**src/rtl/instr_fetch_unit_if.sv**
```systemverilog
// Fetch-unit bus bundle: instruction-memory request channel plus the decode-side handshake.
// master = fetch unit, slave = memory/processor environment.
interface instr_fetch_unit_if #(
  parameter int unsigned ADDR_W = 8,
  parameter int unsigned DATA_W = 16
);
  logic              mem_req;
  logic [ADDR_W-1:0] mem_addr;
  logic              mem_ack;
  logic [DATA_W-1:0] mem_rdata;
  logic              instr_valid;
  logic [DATA_W-1:0] instr;
  logic [ADDR_W-1:0] instr_pc;
  logic              instr_ready;
  logic              redirect;
  logic [ADDR_W-1:0] redirect_pc;

  modport master (
    output mem_req, mem_addr, instr_valid, instr, instr_pc,
    input  mem_ack, mem_rdata, instr_ready, redirect, redirect_pc
  );

  modport slave (
    input  mem_req, mem_addr, instr_valid, instr, instr_pc,
    output mem_ack, mem_rdata, instr_ready, redirect, redirect_pc
  );
endinterface

```
**src/rtl/instr_fetch_unit.sv**
```systemverilog
// Instruction fetch stage: PC, single-outstanding memory reads, show-ahead prefetch FIFO, redirect flush.
// Optional FETCH_PERF_EN adds saturating perf_fetched / perf_stall counters.
module instr_fetch_unit #(
  parameter int unsigned       ADDR_W   = 8,
  parameter int unsigned       DATA_W   = 16,
  parameter int unsigned       DEPTH    = 4,
  parameter logic [ADDR_W-1:0] RESET_PC = '0
) (
  input  logic               clk,
  input  logic               rst,
  instr_fetch_unit_if.master bus
`ifdef FETCH_PERF_EN
  ,
  output logic [15:0]        perf_fetched,
  output logic [15:0]        perf_stall
`endif
);

  localparam int unsigned       PTR_W    = (DEPTH > 1) ? $clog2(DEPTH) : 1;
  localparam int unsigned       CNT_W    = $clog2(DEPTH + 1);
  localparam logic [CNT_W-1:0] FULL_CNT = CNT_W'(DEPTH);

  typedef enum logic [1:0] {
    S_IDLE    = 2'd0,
    S_REQ     = 2'd1,
    S_DISCARD = 2'd2
  } state_e;

  typedef struct packed {
    logic [DATA_W-1:0] data;
    logic [ADDR_W-1:0] pc;
  } entry_t;

  state_e            state_q, state_d;
  logic [ADDR_W-1:0] pc_q, pc_d;
  logic              mem_req_q, mem_req_d;
  logic [ADDR_W-1:0] mem_addr_q, mem_addr_d;
  logic [PTR_W-1:0]  rd_q, rd_d, wr_q, wr_d;
  logic [CNT_W-1:0]  cnt_q, cnt_d, cnt_after;
  logic              valid_q, valid_d;
  entry_t            head_q, head_d, new_entry;
  entry_t            fifo_q [DEPTH];
  logic              push, pop;

  assign bus.mem_req     = mem_req_q;
  assign bus.mem_addr    = mem_addr_q;
  assign bus.instr_valid = valid_q;
  assign bus.instr       = head_q.data;
  assign bus.instr_pc    = head_q.pc;

  // Next-state: redirect flushes everything; otherwise issue/accept/discard per state.
  always_comb begin
    state_d    = state_q;
    pc_d       = pc_q;
    mem_req_d  = mem_req_q;
    mem_addr_d = mem_addr_q;
    rd_d       = rd_q;
    wr_d       = wr_q;
    cnt_d      = cnt_q;
    push       = 1'b0;
    pop        = valid_q & bus.instr_ready;
    new_entry  = '{data: bus.mem_rdata, pc: mem_addr_q};
    cnt_after  = cnt_q + CNT_W'(1) - CNT_W'(pop);

    if (bus.redirect) begin
      rd_d  = '0;
      wr_d  = '0;
      cnt_d = '0;
      pc_d  = bus.redirect_pc;
      case (state_q)
        S_IDLE: begin
          state_d    = S_REQ;
          mem_req_d  = 1'b1;
          mem_addr_d = bus.redirect_pc;
        end
        S_REQ, S_DISCARD: begin
          // An unacked request must be held until its ack, whose data is then dropped.
          if (bus.mem_ack) begin
            state_d    = S_REQ;
            mem_addr_d = bus.redirect_pc;
          end else begin
            state_d = S_DISCARD;
          end
        end
        default: begin
          state_d   = S_IDLE;
          mem_req_d = 1'b0;
        end
      endcase
    end else begin
      if (pop) rd_d = rd_q + PTR_W'(1);
      case (state_q)
        S_IDLE: begin
          if (cnt_q < FULL_CNT) begin
            state_d    = S_REQ;
            mem_req_d  = 1'b1;
            mem_addr_d = pc_q;
          end
        end
        S_REQ: begin
          if (bus.mem_ack) begin
            push = 1'b1;
            wr_d = wr_q + PTR_W'(1);
            pc_d = pc_q + ADDR_W'(1);
            if (cnt_after < FULL_CNT) begin
              mem_addr_d = pc_q + ADDR_W'(1);
            end else begin
              state_d   = S_IDLE;
              mem_req_d = 1'b0;
            end
          end
        end
        S_DISCARD: begin
          if (bus.mem_ack) begin
            state_d    = S_REQ;
            mem_addr_d = pc_q;
          end
        end
        default: begin
          state_d   = S_IDLE;
          mem_req_d = 1'b0;
        end
      endcase
      cnt_d = cnt_q + CNT_W'(push) - CNT_W'(pop);
    end

    // Head register bypasses the incoming word when it lands straight at the read slot.
    valid_d = (cnt_d != '0);
    head_d  = (push && (wr_q == rd_d)) ? new_entry : fifo_q[rd_d];
  end

  always_ff @(posedge clk) begin
    if (rst) begin
      state_q    <= S_IDLE;
      pc_q       <= RESET_PC;
      mem_req_q  <= 1'b0;
      mem_addr_q <= RESET_PC;
      rd_q       <= '0;
      wr_q       <= '0;
      cnt_q      <= '0;
      valid_q    <= 1'b0;
      head_q     <= '0;
    end else begin
      state_q    <= state_d;
      pc_q       <= pc_d;
      mem_req_q  <= mem_req_d;
      mem_addr_q <= mem_addr_d;
      rd_q       <= rd_d;
      wr_q       <= wr_d;
      cnt_q      <= cnt_d;
      valid_q    <= valid_d;
      head_q     <= head_d;
    end
  end

  always_ff @(posedge clk) begin
    if (!rst && push) fifo_q[wr_q] <= new_entry;
  end

`ifdef FETCH_PERF_EN
  logic [15:0] perf_fetched_q, perf_stall_q;

  always_ff @(posedge clk) begin
    if (rst) begin
      perf_fetched_q <= '0;
      perf_stall_q   <= '0;
    end else begin
      if (push && (perf_fetched_q != 16'hFFFF)) perf_fetched_q <= perf_fetched_q + 16'd1;
      if (!valid_q && (perf_stall_q != 16'hFFFF)) perf_stall_q <= perf_stall_q + 16'd1;
    end
  end

  assign perf_fetched = perf_fetched_q;
  assign perf_stall   = perf_stall_q;
`endif

endmodule

```
**src/flat_wrapper.sv**
```systemverilog
// flat-port wrapper written by rule: the top's interface ports become plain ports
module instr_fetch_unit_flat 
#(
  parameter int unsigned       ADDR_W   = 8,
  parameter int unsigned       DATA_W   = 16,
  parameter int unsigned       DEPTH    = 4,
  parameter logic [ADDR_W-1:0] RESET_PC = '0
)
  (clk, rst, bus_mem_req, bus_mem_addr, bus_instr_valid, bus_instr, bus_instr_pc, bus_mem_ack, bus_mem_rdata, bus_instr_ready, bus_redirect, bus_redirect_pc);
  instr_fetch_unit_if #(.ADDR_W(ADDR_W), .DATA_W(DATA_W)) bus_i ();
  input  logic clk;
  input  logic rst;
  output wire logic [$bits(bus_i.mem_req)-1:0] bus_mem_req;
  output wire logic [$bits(bus_i.mem_addr)-1:0] bus_mem_addr;
  output wire logic [$bits(bus_i.instr_valid)-1:0] bus_instr_valid;
  output wire logic [$bits(bus_i.instr)-1:0] bus_instr;
  output wire logic [$bits(bus_i.instr_pc)-1:0] bus_instr_pc;
  input wire logic [$bits(bus_i.mem_ack)-1:0] bus_mem_ack;
  input wire logic [$bits(bus_i.mem_rdata)-1:0] bus_mem_rdata;
  input wire logic [$bits(bus_i.instr_ready)-1:0] bus_instr_ready;
  input wire logic [$bits(bus_i.redirect)-1:0] bus_redirect;
  input wire logic [$bits(bus_i.redirect_pc)-1:0] bus_redirect_pc;
  assign bus_mem_req = bus_i.mem_req;
  assign bus_mem_addr = bus_i.mem_addr;
  assign bus_instr_valid = bus_i.instr_valid;
  assign bus_instr = bus_i.instr;
  assign bus_instr_pc = bus_i.instr_pc;
  assign bus_i.mem_ack = bus_mem_ack;
  assign bus_i.mem_rdata = bus_mem_rdata;
  assign bus_i.instr_ready = bus_instr_ready;
  assign bus_i.redirect = bus_redirect;
  assign bus_i.redirect_pc = bus_redirect_pc;
  instr_fetch_unit #(.ADDR_W(ADDR_W), .DATA_W(DATA_W), .DEPTH(DEPTH), .RESET_PC(RESET_PC)) u_core (.clk(clk), .rst(rst), .bus(bus_i));
endmodule
```
**config.mk**
```make
export PLATFORM = asap7
export DESIGN_NAME = instr_fetch_unit_flat
export DESIGN_NICKNAME = d
export VERILOG_FILES = /design/src/rtl/instr_fetch_unit_if.sv /design/src/rtl/instr_fetch_unit.sv /design/src/flat_wrapper.sv
export SDC_FILE = /design/constraint.sdc
export NUM_CORES = 1
export LEC_CHECK = 0
export BUFFER_PORTS_ARGS = -buffer_cell BUFx2_ASAP7_75t_R
export CAP_MARGIN = 20
export CORE_AREA = 1 1 18.2 18.4
export CORNER = BC
export DETAILED_ROUTE_END_ITERATION = 8
export DIE_AREA = 0 0 19.2 19.4
export HOLD_SLACK_MARGIN = 6.0
export SLEW_MARGIN = 20
export SYNTH_ARGS = -nofsm -noshare
export SYNTH_HDL_FRONTEND = slang
export SYNTH_SLANG_ARGS = --single-unit
```
**constraint.sdc**
```tcl
# times in ps, capacitances in fF
create_clock -name clk -period 535 [get_ports clk]
set_input_delay 133.75 -clock clk [delete_from_list [all_inputs] [get_ports clk]]
set_output_delay 133.75 -clock clk [all_outputs]
set_load 1 [all_outputs]
```
**asap7_excerpts/config.mk**
```make
# From asap7/config.mk (excerpt)
# A value set with ?= is a default, which the design's own settings replace.
export DONT_USE_CELLS          = *x1p*_ASAP7* *xp*_ASAP7*
export DONT_USE_CELLS          += SDF* ICG*
export MIN_ROUTING_LAYER       ?= M2
export MIN_CLK_ROUTING_LAYER   ?= M4
export MAX_ROUTING_LAYER       ?= M7
```
**asap7_excerpts/tech.lef**
```lef
# From asap7/lef/asap7_tech_1x_201209.lef (excerpt)
LAYER M2
  TYPE ROUTING ;
  DIRECTION HORIZONTAL ;
  WIDTH 0.018 ;
  PITCH 0.045 0.036 ;
END M2
LAYER M3
  TYPE ROUTING ;
  DIRECTION VERTICAL ;
  PITCH 0.036 ;
  WIDTH 0.018 ;
END M3
LAYER M4
  TYPE ROUTING ;
  DIRECTION HORIZONTAL ;
  PITCH 0.048 ;
  WIDTH 0.024 ;
END M4
LAYER M5
  TYPE ROUTING ;
  DIRECTION VERTICAL ;
  PITCH 0.048 ;
  WIDTH 0.024 ;
END M5
LAYER M6
  TYPE ROUTING ;
  DIRECTION HORIZONTAL ;
  PITCH 0.064 ;
  WIDTH 0.032 ;
END M6
LAYER M7
  TYPE ROUTING ;
  DIRECTION VERTICAL ;
  PITCH 0.064 ;
  WIDTH 0.032 ;
  TYPE ROUTING ;
  DIRECTION VERTICAL ;
END M7
# From asap7/lef/asap7sc7p5t_28_R_1x_220121a.lef (excerpt)
SITE asap7sc7p5t
  CLASS CORE ;
  SIZE 0.054 BY 0.270 ;
END asap7sc7p5t
```
**asap7_excerpts/setRC.tcl**
```tcl
# From asap7/setRC.tcl (excerpt)
# Resistance in kohm and capacitance in fF, per um of wire. Final timing uses extracted values instead.
set_layer_rc -layer M2 -resistance 4.62311E-02 -capacitance 1.84542E-01
set_layer_rc -layer M3 -resistance 3.63251E-02 -capacitance 1.53955E-01
set_layer_rc -layer M4 -resistance 2.03083E-02 -capacitance 1.89434E-01
set_layer_rc -layer M5 -resistance 1.93005E-02 -capacitance 1.71593E-01
set_layer_rc -layer M6 -resistance 1.18619E-02 -capacitance 1.76146E-01
set_layer_rc -layer M7 -resistance 1.25311E-02 -capacitance 1.47030E-01
set_wire_rc -signal -resistance 3.23151E-02 -capacitance 1.73323E-01
set_wire_rc -clock -resistance 5.13971E-02 -capacitance 1.44549E-01
```
**asap7_excerpts/cells.lib**
```liberty
/* Excerpt of the cell library that the flow read, with its values unchanged. Cells: for some kinds
   of gate, the type with the most instances after synthesis of run 1. It also covers part of the
   worst setup path after synthesis of run 1. Some of that path's arcs have their delay table, with
   only the index points near the path's slews and loads. Where several tables fit an arc's edges,
   the slowest sets its delay; tables that set no delay on this path are left out. The other tables
   are samples, cut to their first index points. Units and nominal conditions, the same in each
   file, are given once. Other cells, attributes and tables are omitted. */
/* asap7/lib/NLDM/asap7sc7p5t_AO_RVT_FF_nldm_211120.lib.gz */
library (asap7sc7p5t_AO_RVT_FF_nldm_211120) {
  delay_model : table_lookup;
  capacitive_load_unit (1,ff);
  leakage_power_unit : "1pW";
  time_unit : "1ps";
  voltage_unit : "1V";
  nom_temperature : 0;
  nom_voltage : 0.77;
  operating_conditions (PVT_0P77V_0C) {
    process : 1;
    temperature : 0;
    voltage : 0.77;
  }
  cell (AO21x1_ASAP7_75t_R) {
    area : 0.08748;
    leakage_power () {
      value : 82.0151;
    }
    pin (Y) {
      direction : output;
      function : "(A1 * A2) + (B)";
      max_capacitance : 46.08;
    }
    pin (A1) {
      direction : input;
      capacitance : 0.620008;
      rise_capacitance : 0.620008;
      fall_capacitance : 0.611597;
    }
    pin (A2) {
      direction : input;
      capacitance : 0.634173;
      rise_capacitance : 0.634173;
      fall_capacitance : 0.634001;
    }
    pin (B) {
      direction : input;
      capacitance : 0.634463;
      rise_capacitance : 0.626818;
      fall_capacitance : 0.634463;
    }
  }
}
/* asap7/lib/NLDM/asap7sc7p5t_INVBUF_RVT_FF_nldm_220122.lib.gz */
library (asap7sc7p5t_INVBUF_RVT_FF_nldm_211120) {
  lu_table_template (delay_template_7x7_x1) {
    variable_1 : input_net_transition;
    variable_2 : total_output_net_capacitance;
  }
  cell (BUFx2_ASAP7_75t_R) {
    area : 0.0729;
    pin (Y) {
      direction : output;
      function : "A";
      max_capacitance : 92.16;
      timing () {
        related_pin : "A";
        timing_sense : positive_unate;
        timing_type : combinational;
        cell_rise (delay_template_7x7_x1) {
          index_1 ("5, 10");
          index_2 ("2.88, 5.76, 11.52");
          values ( \
            "15.1458, 19.2469, 27.0069", \
            "16.6819, 20.7855, 28.5441" \
          );
        }
      }
    }
    pin (A) {
      direction : input;
      capacitance : 0.577042;
      rise_capacitance : 0.577042;
      fall_capacitance : 0.576706;
    }
  }
  cell (INVx1_ASAP7_75t_R) {
    area : 0.04374;
    leakage_power () {
      value : 32.6162;
    }
    pin (Y) {
      direction : output;
      function : "!A";
      max_capacitance : 46.08;
      timing () {
        related_pin : "A";
        timing_sense : negative_unate;
        timing_type : combinational;
        cell_fall (delay_template_7x7_x1) {
          index_1 ("10, 20");
          index_2 ("1.44, 2.88, 5.76");
          values ( \
            "7.93671, 11.3697, 17.9746", \
            "10.1602, 14.3589, 21.2492" \
          );
        }
      }
    }
    pin (A) {
      direction : input;
      capacitance : 0.683716;
      rise_capacitance : 0.683678;
      fall_capacitance : 0.683716;
    }
  }
}
/* asap7/lib/NLDM/asap7sc7p5t_OA_RVT_FF_nldm_211120.lib.gz */
library (asap7sc7p5t_OA_RVT_FF_nldm_211120) {
  lu_table_template (delay_template_7x7_x1) {
    variable_1 : input_net_transition;
    variable_2 : total_output_net_capacitance;
  }
  cell (OA21x2_ASAP7_75t_R) {
    area : 0.10206;
    pin (Y) {
      direction : output;
      function : "(A1 * B) + (A2 * B)";
      max_capacitance : 92.16;
      timing () {
        related_pin : "B";
        timing_sense : positive_unate;
        timing_type : combinational;
        when : "(A1 * !A2)";
        cell_rise (delay_template_7x7_x1) {
          index_1 ("10, 20");
          index_2 ("1.44, 2.88");
          values ( \
            "17.1387, 19.688", \
            "18.9316, 21.4773" \
          );
        }
      }
    }
    pin (A1) {
      direction : input;
      capacitance : 0.618357;
      rise_capacitance : 0.61012;
      fall_capacitance : 0.618357;
    }
    pin (A2) {
      direction : input;
      capacitance : 0.64849;
      rise_capacitance : 0.64849;
      fall_capacitance : 0.648421;
    }
    pin (B) {
      direction : input;
      capacitance : 0.636321;
      rise_capacitance : 0.636321;
      fall_capacitance : 0.629252;
    }
  }
}
/* asap7/lib/NLDM/asap7sc7p5t_SIMPLE_RVT_FF_nldm_211120.lib.gz */
library (asap7sc7p5t_SIMPLE_RVT_FF_nldm_250407) {
  lu_table_template (delay_template_7x7) {
    variable_1 : input_net_transition;
    variable_2 : total_output_net_capacitance;
  }
  cell (OR5x1_ASAP7_75t_R) {
    area : 0.11664;
    pin (Y) {
      direction : output;
      function : "(A) + (B) + (C) + (D) + (E)";
      max_capacitance : 46.08;
      timing () {
        related_pin : "E";
        timing_sense : positive_unate;
        timing_type : combinational;
        cell_fall (delay_template_7x7) {
          index_1 ("10, 20, 40");
          index_2 ("0.72, 1.44");
          values ( \
            "32.3439, 35.5111", \
            "33.7983, 36.968", \
            "36.176, 39.3605" \
          );
        }
      }
    }
    pin (A) {
      direction : input;
      capacitance : 0.56734;
      rise_capacitance : 0.56734;
      fall_capacitance : 0.565436;
    }
    pin (B) {
      direction : input;
      capacitance : 0.522478;
      rise_capacitance : 0.511084;
      fall_capacitance : 0.522478;
    }
    pin (C) {
      direction : input;
      capacitance : 0.520474;
      rise_capacitance : 0.508527;
      fall_capacitance : 0.520474;
    }
    pin (D) {
      direction : input;
      capacitance : 0.52088;
      rise_capacitance : 0.508005;
      fall_capacitance : 0.52088;
    }
    pin (E) {
      direction : input;
      capacitance : 0.561649;
      rise_capacitance : 0.547954;
      fall_capacitance : 0.561649;
    }
  }
}
/* asap7/lib/NLDM/asap7sc7p5t_SEQ_RVT_FF_nldm_220123.lib */
library (asap7sc7p5t_SEQ_RVT_FF_nldm_220123) {
  power_lut_template (passive_power_template_7x1) {
    variable_1 : input_transition_time;
  }
  cell (DFFHQNx1_ASAP7_75t_R) {
    area : 0.2916;
    leakage_power () {
      value : 150.698;
    }
    pin (QN) {
      direction : output;
      function : "IQN";
      max_capacitance : 46.08;
    }
    pin (CLK) {
      direction : input;
      capacitance : 0.52201;
      rise_capacitance : 0.517449;
      fall_capacitance : 0.52201;
      internal_power () {
        when : "(!D * !QN)";
        fall_power (passive_power_template_7x1) {
          index_1 ("5, 10");
          values ( \
            "0.729938, 0.724046" \
          );
        }
      }
    }
    pin (D) {
      direction : input;
      capacitance : 0.62135;
      rise_capacitance : 0.62135;
      fall_capacitance : 0.619256;
    }
    ff (IQN,IQNN) {
      clocked_on : "CLK";
      next_state : "!D";
    }
  }
}
```
Yosys cells after proc, flatten, opt, wreduce, memory -nomap -nowiden
Memory sizes are Yosys's and may differ from the RTL's. A register that Yosys moved wholly into a read port is not among the register bits.
Index checks and enable logic that the tools add are counted.
{"block": "classes", "add_sub_neg": 7, "n_lt_le_gt_ge": 2, "muxes": 34, "n_reduce_logical": 14, "eq_ne": 11, "n_bitwise": 1}
{"operator": "8-bit 2-to-1 mux", "n": 9}
{"operator": "8-bit one-hot mux with 3 select lines", "n": 1}
{"operator": "2-bit 2-to-1 mux", "n": 8}
{"operator": "8-bit one-hot mux with 2 select lines", "n": 1}
{"operator": "3-bit != test, second input constant", "n": 4}
{"operator": "1-bit 2-to-1 mux", "n": 10}
{"operator": "8-bit by 1-bit adder with 8-bit output, second input constant", "n": 1}
{"operator": "7-bit AND reduction", "n": 1}
{"operator": "3-bit < comparator, second input constant", "n": 2}
{"operator": "3-bit by 2-bit != test with 1-bit output, second input constant", "n": 2}
{"operator": "2-bit one-hot mux with 3 select lines", "n": 1}
{"operator": "3-bit by 1-bit subtractor with 3-bit output", "n": 2}
{"operator": "5-bit AND reduction", "n": 1}
{"operator": "2-bit by 1-bit adder with 2-bit output, second input constant", "n": 2}
{"operator": "2-bit != test, second input constant", "n": 2}
{"operator": "2-bit one-hot mux with 2 select lines", "n": 1}
{"operator": "2-bit AND reduction", "n": 2}
{"operator": "4-bit AND reduction", "n": 1}
{"operator": "2-bit nonzero test", "n": 2}
{"operator": "4-bit nonzero test", "n": 1}
{"operator": "2-bit OR reduction", "n": 2}
{"operator": "3-bit by 1-bit adder with 3-bit output", "n": 1}
{"operator": "3-bit by 1-bit adder with 3-bit output, second input constant", "n": 1}
{"operator": "3-bit 2-to-1 mux", "n": 1}
{"operator": "other kinds (10)", "n": 10}
{"block": "totals", "word_cells": 78, "in_bits": 29, "regBits": 27, "mem_bits_rw": 96, "mem_count": 1, "output_inout_bits": 34}
{"name": "u_core.fifo_q", "depth": 4, "width": 24, "rd": 1, "rd_clocked_by_memory_dff": 1, "write_ports": 1, "line": "instr_fetch_unit.sv:42", "rtl": "entry_t fifo_q [DEPTH];"}

Longest topological paths before layout
Gate-level depths: netlist of run 1.
{"block": "logic_depth", "ltp_word": 7, "depth_mapped": 9, "mapped_depth_nobuf": 9}

Worst setup path before layout of run 1
Ideal clock, no wire load.
{"block": "synth_timing", "kind": "input-to-reg", "startpoint": "in bus_mem_ack", "endpoint": "mem u_core.fifo_q[3][7] (netlist bit)", "required_time_ps": 519.9, "cell_stages": 9, "arrival_time_ps": 301.9, "setup_ps": 15.1, "n_path_buf": 4, "setup_slack_ps": 218.1, "cell_sequence": "BUFx2 > INVx1 > OR3x1 > BUFx3 > OR5x1 > BUFx3 > BUFx6f > NAND2x1 > OA21x2"}
{"block": "synth_via", "elab_chain_cells": 7}
{"element": "start, declared", "line": "flat_wrapper.sv:18", "rtl": "input wire logic [$bits(bus_i.mem_ack)-1:0] bus_mem_ack;"}
{"element": "1-bit 2-to-1 mux", "line": "instr_fetch_unit.sv:101", "rtl": "if (bus.mem_ack) begin"}
{"element": "1-bit 2-to-1 mux", "line": "instr_fetch_unit.sv:92", "rtl": "case (state_q)"}
{"element": "1-bit 2-to-1 mux (2 in series)", "line": "instr_fetch_unit.sv:65", "rtl": "if (bus.redirect) begin"}
{"element": "1-bit logical AND", "line": "instr_fetch_unit.sv:157", "rtl": "if (!rst && push) fifo_q[wr_q] <= new_entry;"}
{"element": "1-bit 2-to-1 mux", "line": "instr_fetch_unit.sv:157"}
{"element": "1-bit 2-to-1 mux (not written as such)", "line": "instr_fetch_unit.sv:157"}
{"element": "end, declared", "line": "instr_fetch_unit.sv:42"}
No other way between the ends. The select of a mux whose other input is x is not followed.

Worst setup path in the final report of run 1
{"block": "layout_timing", "startpoint": "in bus_instr_ready", "endpoint": "reg, netlist name u_core.bus.instr[1]"}
{"block": "layout_via", "elab_chain_cells": 3}
{"element": "start, declared", "line": "flat_wrapper.sv:20", "rtl": "input wire logic [$bits(bus_i.instr_ready)-1:0] bus_instr_ready;"}
{"element": "1-bit AND", "line": "instr_fetch_unit.sv:61", "rtl": "pop = valid_q & bus.instr_ready;"}
{"element": "2-bit 2-to-1 mux", "line": "instr_fetch_unit.sv:91", "rtl": "if (pop) rd_d = rd_q + PTR_W'(1);"}
{"element": "2-bit 2-to-1 mux", "line": "instr_fetch_unit.sv:65"}
No other way between the ends.
A chain may end at the register's enable or synchronous reset.

Use of the excerpt's cells after synthesis of run 1
{"cell_type": "DFFHQNx1", "n": 147, "area_um2": 42.865}
{"cell_type": "AO21x1", "n": 82, "area_um2": 7.173}
{"cell_type": "INVx1", "n": 82, "area_um2": 3.587}
{"cell_type": "OA21x2", "n": 79, "area_um2": 8.063}
{"cell_type": "BUFx2", "n": 46, "area_um2": 3.353}
{"cell_type": "OR5x1", "n": 2, "area_um2": 0.233}
{"cell_type": "other types (25)", "n": 346, "area_um2": 36.319}
{"cell_type": "all cells", "n": 784, "area_um2": 101.593}

Worst setup path after synthesis of run 1, arc by arc
Ideal clock, no wire load.
{"block": "synth_launch", "kind": "input-to-reg", "port_arrival_ps": 133.8}
{"cell_type": "BUFx2", "pins": "A->Y", "edge_in_out": "rise->rise", "in_slew_ps": 0.0, "fanout": 9, "load_cap_fF": 5.76, "arc_delay_ps": 17.7}
{"cell_type": "INVx1", "pins": "A->Y", "edge_in_out": "rise->fall", "in_slew_ps": 19.9, "fanout": 4, "load_cap_fF": 2.91, "arc_delay_ps": 14.4}
{"cell_type": "OR3x1", "pins": "C->Y", "edge_in_out": "fall->fall", "in_slew_ps": 18.3, "fanout": 1, "load_cap_fF": 0.69, "arc_delay_ps": 21.9}
{"cell_type": "BUFx3", "pins": "A->Y", "edge_in_out": "fall->fall", "in_slew_ps": 9.1, "fanout": 9, "load_cap_fF": 7.77, "arc_delay_ps": 19.5}
{"cell_type": "OR5x1", "pins": "E->Y", "edge_in_out": "fall->fall", "in_slew_ps": 16.0, "fanout": 1, "load_cap_fF": 0.69, "arc_delay_ps": 33.1}
{"cell_type": "BUFx3", "pins": "A->Y", "edge_in_out": "fall->fall", "in_slew_ps": 11.5, "fanout": 7, "load_cap_fF": 7.81, "arc_delay_ps": 20.3}
{"cell_type": "BUFx6f", "pins": "A->Y", "edge_in_out": "fall->fall", "in_slew_ps": 16.1, "fanout": 10, "load_cap_fF": 7.35, "arc_delay_ps": 17.6}
{"cell_type": "NAND2x1", "pins": "B->Y", "edge_in_out": "fall->rise", "in_slew_ps": 9.9, "fanout": 1, "load_cap_fF": 0.64, "arc_delay_ps": 7.5}
{"cell_type": "OA21x2", "pins": "B->Y", "edge_in_out": "rise->rise", "in_slew_ps": 12.0, "fanout": 1, "load_cap_fF": 0.62, "arc_delay_ps": 16.1}
{"block": "synth_path_end", "arrival_time_ps": 301.9, "required_time_ps": 519.9, "setup_slack_ps": 218.1}

==> results_dict.tcl, run 1 <==
set metrics [dict create \
    status "complete, no violations" \
    area_delta_synth_final_pct 10.3 \
    grt_pass1_vias 5937 \
    route.detailed.drc 0 \
    stdcell_area_sq_um 112 \
    synth_ff_type "DFFHQNx1" \
    fin_crit_ps 353 \
    postCtsSetupRepairBufs 0 \
    worstReg2RegStart "u_core.state_q[0]" \
    pwr-share-clk_pct 35.0 \
    routedWlPerCell_um 1.98 \
    path_delay_family "compound AO/OA/AOI/OAI gates" \
    diodes 0 \
    fp-row-count 64 \
    finalSetupTns_ps 0 \
    vdd_drop_max_uv 2840 \
    clock_skew_ps 6.03 \
    grt_setup_unrepaired "no" \
    avgSynthCellArea_sq_um 0.130 \
    worst_slack_ps 182 \
    setup.worst_path.start_class "primary input" \
    first_pass_iters 3 \
    htree_levels 4 \
    grt_max_degree 36 \
    maxCapViolCount 0 \
    initial_core_util_pct 34.2 \
    critPathMaxFanout 35 \
    root_buffer "BUFx4" \
    hold_class "flip-flop to flip-flop" \
    hold_start "u_core.bus.mem_addr[4]" \
    ys_types 31 \
    cp_num_buf_inv 3 \
    syn_inst 784 \
    hold_buffers 0 \
    cp.required_ps 592 \
    slowest_delay_ps 61 \
    cp-startpoint "bus_instr_ready" \
    place_ws_ps 122 \
    seqPwrFrac_pct 45.6 \
    drive_gt1_share_pct 36.7 \
    drt.antenna.violating_nets 0 \
    cts_buffers 17 \
    finalCritPeriodShare_pct 66.1 \
    cp_cell_sequence "BUFx2, INVx1, OA31x2, NOR2x1, BUFx6f, OA211x2, OR3x1, OA211x2" \
    synth_nets 814 \
    setup_violations 0 \
    p_per_area_nw_per_um2 10300 \
    timing.slew.headroom_pct 39.0 \
    drt-vias-per-instance 6.89 \
    finalPower_mw 1.15 \
    ys_ff_latch 147 \
    crit_type "primary input to flip-flop" \
    port_buffers 62 \
    utilization_pct 37.8 \
    place_hpwl_mm 1.22 \
    core_sq_um 297 \
    intPower_mw 0.835 \
    die_width_um 19.2 \
    arrival_ps 411 \
    clock-sinks 147 \
    dr.first_iter.drc_count 153 \
    nFillCells 1420 \
    cp_common_cell "OA211x2" \
    place_area_sq_um 106 \
    netlist_area_sq_um 102 \
    grt_pass1_wl_mm 3.00 \
    final_max_slew_viol_count 0 \
    clock_latency_ps 65 \
    nets 850 \
    slowest_stage "NOR2x1" \
    fin_cells 961 \
    io_pins 63 \
    yosysSeqAreaShare_pct 42.2 \
    grt_overflow 0 \
    tightest_slew_ps 195 \
    die-area_sq_um 372 \
    combinationalPowerShare_pct 19.4 \
    clk_pin_slew_worst_paths_ps 13 \
    setup.worst_path.end_class "flip-flop" \
    switchingPower_mw 0.315 \
    cts_resized 0 \
    clockBufferDepth 2 \
    swShare_pct 27.4 \
    gp_congestion 0.522 \
    synth-async-reset-ratio_pct 0 \
    yosysWarnings 1 \
    drt-total-wl_mm 1.90 \
    p_leak_nw 72.1 \
    placedCellCount 929 \
    die_y_um 19.4 \
    hold_violations 0 \
    whs_ps 40.4 \
    cts_tree "built" \
    num_vias 6618 \
    clock.fmax_mhz 2830 \
    track_usage_pct 6.28 \
]
[cell usage after synthesis (all sizes together) (2+ instances only)]
cell	n	area, sq um
DFFHQN	147	42.9
INV	84	3.73
AO21	82	7.17
OA21	79	8.06
NAND2	55	4.81
BUF	54	4.23
AND2	51	4.46
OR3	49	4.29
NOR2	46	4.02
OA211	44	5.13
AOI211	17	2.97
AND3	16	1.40
OAI21	16	1.87
XNOR2	13	2.08
AOI21	5	0.583
OR2	5	0.437
XOR2	5	0.802
OR4	4	0.408
AOI221	2	0.408
OA31	2	0.437
OR5	2	0.233
[layer usage]
| metal | GRT usage, % | vias to the layer above | wire length, um |
|---|---|---|---|
| M6 | 0 | 0 | 0 |
| M2 | 15.3 | 3636 | 859 |
| M5 | 1.45 | 0 | 32 |
| M7 | 0 | - | 0 |
| M3 | 11.8 | 241 | 878 |
| M1 | - | 2699 | - |
| M4 | 2.15 | 42 | 128 |
[registers in the layout, indices dropped and copies added (netlist names)]
name and count:
u_core.bus.mem_req 1, u_core.wr_q 2, u_core.fifo_q 96, u_core.state_q 2, u_core.bus.instr_valid 1, u_core.cnt_q 3
u_core.bus.instr_pc 8, u_core.rd_q 2, u_core.bus.mem_addr 8, u_core.pc_q 8, u_core.bus.instr 16
[worst paths after layout]
check	endpoint	slack (ps)	depth (start not counted)
worst min register to register	u_core.bus.mem_addr[4]	40	1
worst min-delay path	u_core.bus.mem_addr[4]	40	1
worst max register to register	u_core.fifo_q[3][12]	227	7
worst max-delay path	u_core.bus.instr[1]	182	8
[final cells by class]
cell class	count	area (sq um)	share of cell area (%)
multi-input cells	499	50.8	45.3
flip-flops and latches	147	42.9	38.2
repair buffers	71	5.37	4.79
inverters	84	3.73	3.33
well taps	128	3.73	3.33
clock buffers	19	3.60	3.21
clock inverters	13	2.04	1.82
[layout by cell type (no fill, tap or decap), types with 2 or more instances in the layout]
| master | n |
|---|---|
| AND2x2 | 51 |
| AND3x1 | 16 |
| AO21x1 | 82 |
| AOI211x1 | 17 |
| AOI21x1 | 5 |
| AOI221x1 | 2 |
| BUFx10 | 16 |
| BUFx2 | 62 |
| BUFx3 | 8 |
| BUFx4f | 2 |
| CKINVDCx6p67 | 2 |
| DFFHQNx1 | 147 |
| INVx1 | 82 |
| INVx3 | 2 |
| INVx5 | 4 |
| INVx6 | 4 |
| NAND2x1 | 55 |
| NOR2x1 | 46 |
| OA211x2 | 44 |
| OA21x2 | 79 |
| OA31x2 | 2 |
| OAI21x1 | 16 |
| OR2x2 | 5 |
| OR3x1 | 49 |
| OR4x1 | 4 |
| OR5x1 | 2 |
| XNOR2x2 | 13 |
| XOR2x2 | 5 |
[cells by family (layout without fill, tap and decap cells)]
| family | Yosys count | count (layout) | share of synthesized area (%) |
|---|---|---|---|
| flops | 147 | 147 | 42.2 |
| simple gates | 230 | 230 | 20.2 |
| fa+ha+maj | 1 | 1 | 0.201 |
| compound gates | 250 | 250 | 26.7 |
| buf+inv | 138 | 187 | 7.84 |
| xor+xnor | 18 | 18 | 2.84 |
[power by group through the flow]
stage                     clock [mW]  sequential [mW]  combinational (mW)
after floorplan                    0            0.533               0.189
after global placement             0            0.538               0.223
after detailed placement           0            0.538               0.224
after CTS                      0.406            0.525               0.225
after global routing           0.420            0.526               0.235
final                          0.402            0.524               0.223
No activity file was read; power rests on OpenSTA's default activity.
==> run 2, diff against run 1 <==
Clock period 535 ps to 285 ps, I/O delays scaled along.
==> run 2 against run 1 <==
Critical path depth down 2. Critical endpoint is now u_core.fifo_q[2][18]. Clock skew down 1.5 ps. Routed wire length up 4.8%. Flip-flop and latch count unchanged.
==> results_dict.tcl, run 2 (synthesis results as in run 1) <==
set metrics [dict create \
    top_register "u_core.fifo_q" \
    status "complete, no violations" \
    hold_start "rst" \
    vdd_drop_max_uv 6060 \
    place_hpwl_mm 1.27 \
    core_sq_um 297 \
    most-common-layout-cells "DFFHQNx1 (147), INVx1 (82), AO21x1 (82)" \
    dr_wl_m3_um 910 \
    pwr-share-clk_pct 35.1 \
    grt-busiest-layer "M2" \
    cts_buffers 17 \
    critPathMaxFanout 23 \
    min_to "u_core.pc_q[1]" \
    postCtsSetupRepairBufs 0 \
    p_leak_nw 75.7 \
    die-area_sq_um 372 \
    htree_levels 4 \
    route.detailed.drc 0 \
    seqPwrFrac_pct 45.3 \
    first_pass_iters 4 \
    finalSetupTns_ps 0 \
    final_max_slew_viol_count 0 \
    num_vias 6739 \
    m2Wirelength_um 903 \
    regArea_sq_um 42.9 \
    grt_overflow 0 \
    fin_crit_ps 241 \
    grt_max_degree 36 \
    mostFrequentLayoutCell "DFFHQNx1" \
    clock_latency_ps 63 \
    m4_usage_pct 1.96 \
    drt.antenna.violating_nets 0 \
    nets 870 \
    cts_tree "built" \
    setup.worst_path.start_class "flip-flop" \
    grt_use_m2_pct 16.5 \
    arrival_ps 299 \
    combinationalPowerShare_pct 19.6 \
    track_usage_pct 6.61 \
    slowest_stage "DFFHQNx1" \
    root_buffer "BUFx4" \
    nFillCells 1409 \
    cts_resized 0 \
    clk_pin_slew_worst_paths_ps 14 \
    drt-vias-per-instance 6.87 \
    finalCritPeriodShare_pct 84.5 \
    gp_congestion 0.526 \
    hold_violations 0 \
    switchingPower_mw 0.610 \
    die_y_um 19.4 \
    dr.first_iter.drc_count 134 \
    slowest_delay_ps 57 \
    multi_input_area_sq_um 50.8 \
    routedWlPerCell_um 2.03 \
    grt_setup_unrepaired "no" \
    grt_pass1_wl_mm 3.14 \
    timing.slew.headroom_pct 71.4 \
    rr_endpoint "u_core.fifo_q[2][18]" \
    drt-total-wl_mm 1.99 \
    port_buffers 62 \
    cp.required_ps 343 \
    hold_class "primary input to flip-flop" \
    clock_skew_ps 4.50 \
    initial_core_util_pct 34.2 \
    r2r_cells 6 \
    setup.worst_path.end_class "flip-flop" \
    die_width_um 19.2 \
    setup_violations 0 \
    p_per_area_nw_per_um2 18900 \
    r2r_slack_ps 44 \
    clock.fmax_mhz 4150 \
    swShare_pct 28.1 \
    clock-sinks 147 \
    grt_pass1_vias 6233 \
    intPower_mw 1.56 \
    cp_cell_sequence "INVx1, OR5x1, OR3x1, BUFx6f, AND2x2, AO21x1" \
    maxCapViolCount 0 \
    wl_m4_um 140 \
    io_pins 63 \
    use_m3_pct 12.3 \
    crit_type "flip-flop to flip-flop" \
    fp-row-count 64 \
    finalPower_mw 2.17 \
    worstReg2RegStart "u_core.state_q[1]" \
    largest_reg_flops 96 \
    hold_buffers 0 \
    tightest_slew_ps 91.4 \
    drive_gt1_share_pct 38.2 \
    diodes 0 \
    area_delta_synth_final_pct 13.3 \
    clockBufferDepth 2 \
    worstHoldPathCells 2 \
]
## run 2: worst max path at each step
stage                                 start                    to  slack [ps]  cells after the start
after floorplan                 bus_mem_ack   u_core.fifo_q[3][7]          31                      9
after global placement         bus_redirect   u_core.bus.instr[6]          14                      9
after detailed placement       bus_redirect   u_core.bus.instr[8]          13                      9
after CTS                 u_core.state_q[1]  u_core.fifo_q[2][18]          46                      6
after global routing      u_core.state_q[1]  u_core.fifo_q[2][20]          36                      6
final                     u_core.state_q[1]  u_core.fifo_q[2][18]          44                      6
## run 2: power by group through the flow
stage	sequential, mW	clock, mW	combinational, mW
2_1_floorplan	1.00	0	0.354
4_1_cts	0.984	0.773	0.430
6_report	0.983	0.761	0.426
5_1_grt	0.988	0.799	0.449
3_3_place_gp	1.01	0	0.426
3_5_place_dp	1.01	0	0.428
## run 2: per-layer routing
layer,up-vias,part of all wire (%)
M5,0,1.9
M6,0,0
M7,-,0
M1,2739,-
M3,272,46
M4,40,7.0
M2,3688,45
## run 2: worst max-delay path, delay by kind of cell (launching register included)
family | cells | cell delay [ps]
compound gates | 1 | 15
simple gates | 3 | 97
buf+inv | 2 | 57
flops | 1 | 57
## run 2: final cells by class
type | count | share of cell area (%)
timing repair buffer | 91 | 6.74
clock inverter | 15 | 2.52
inverter | 84 | 3.24
multi-input combinational | 499 | 44.1
clock buffer | 17 | 2.93
tap | 128 | 3.24
sequential | 147 | 37.2
## run 2: per-stage QoR
stage	instances	area (sq um)	setup WS (ps)	utilization [%]	hold slack (ps)
after floorplan	784	102	30.6	-	39.1
after global placement	949	109	14.1	36.7	40.5
after detailed placement	949	109	12.8	36.7	40.3
after CTS	981	115	46.5	38.8	21.2
after global routing	981	115	35.9	38.8	20.4
final	981	115	44.3	38.8	24.3
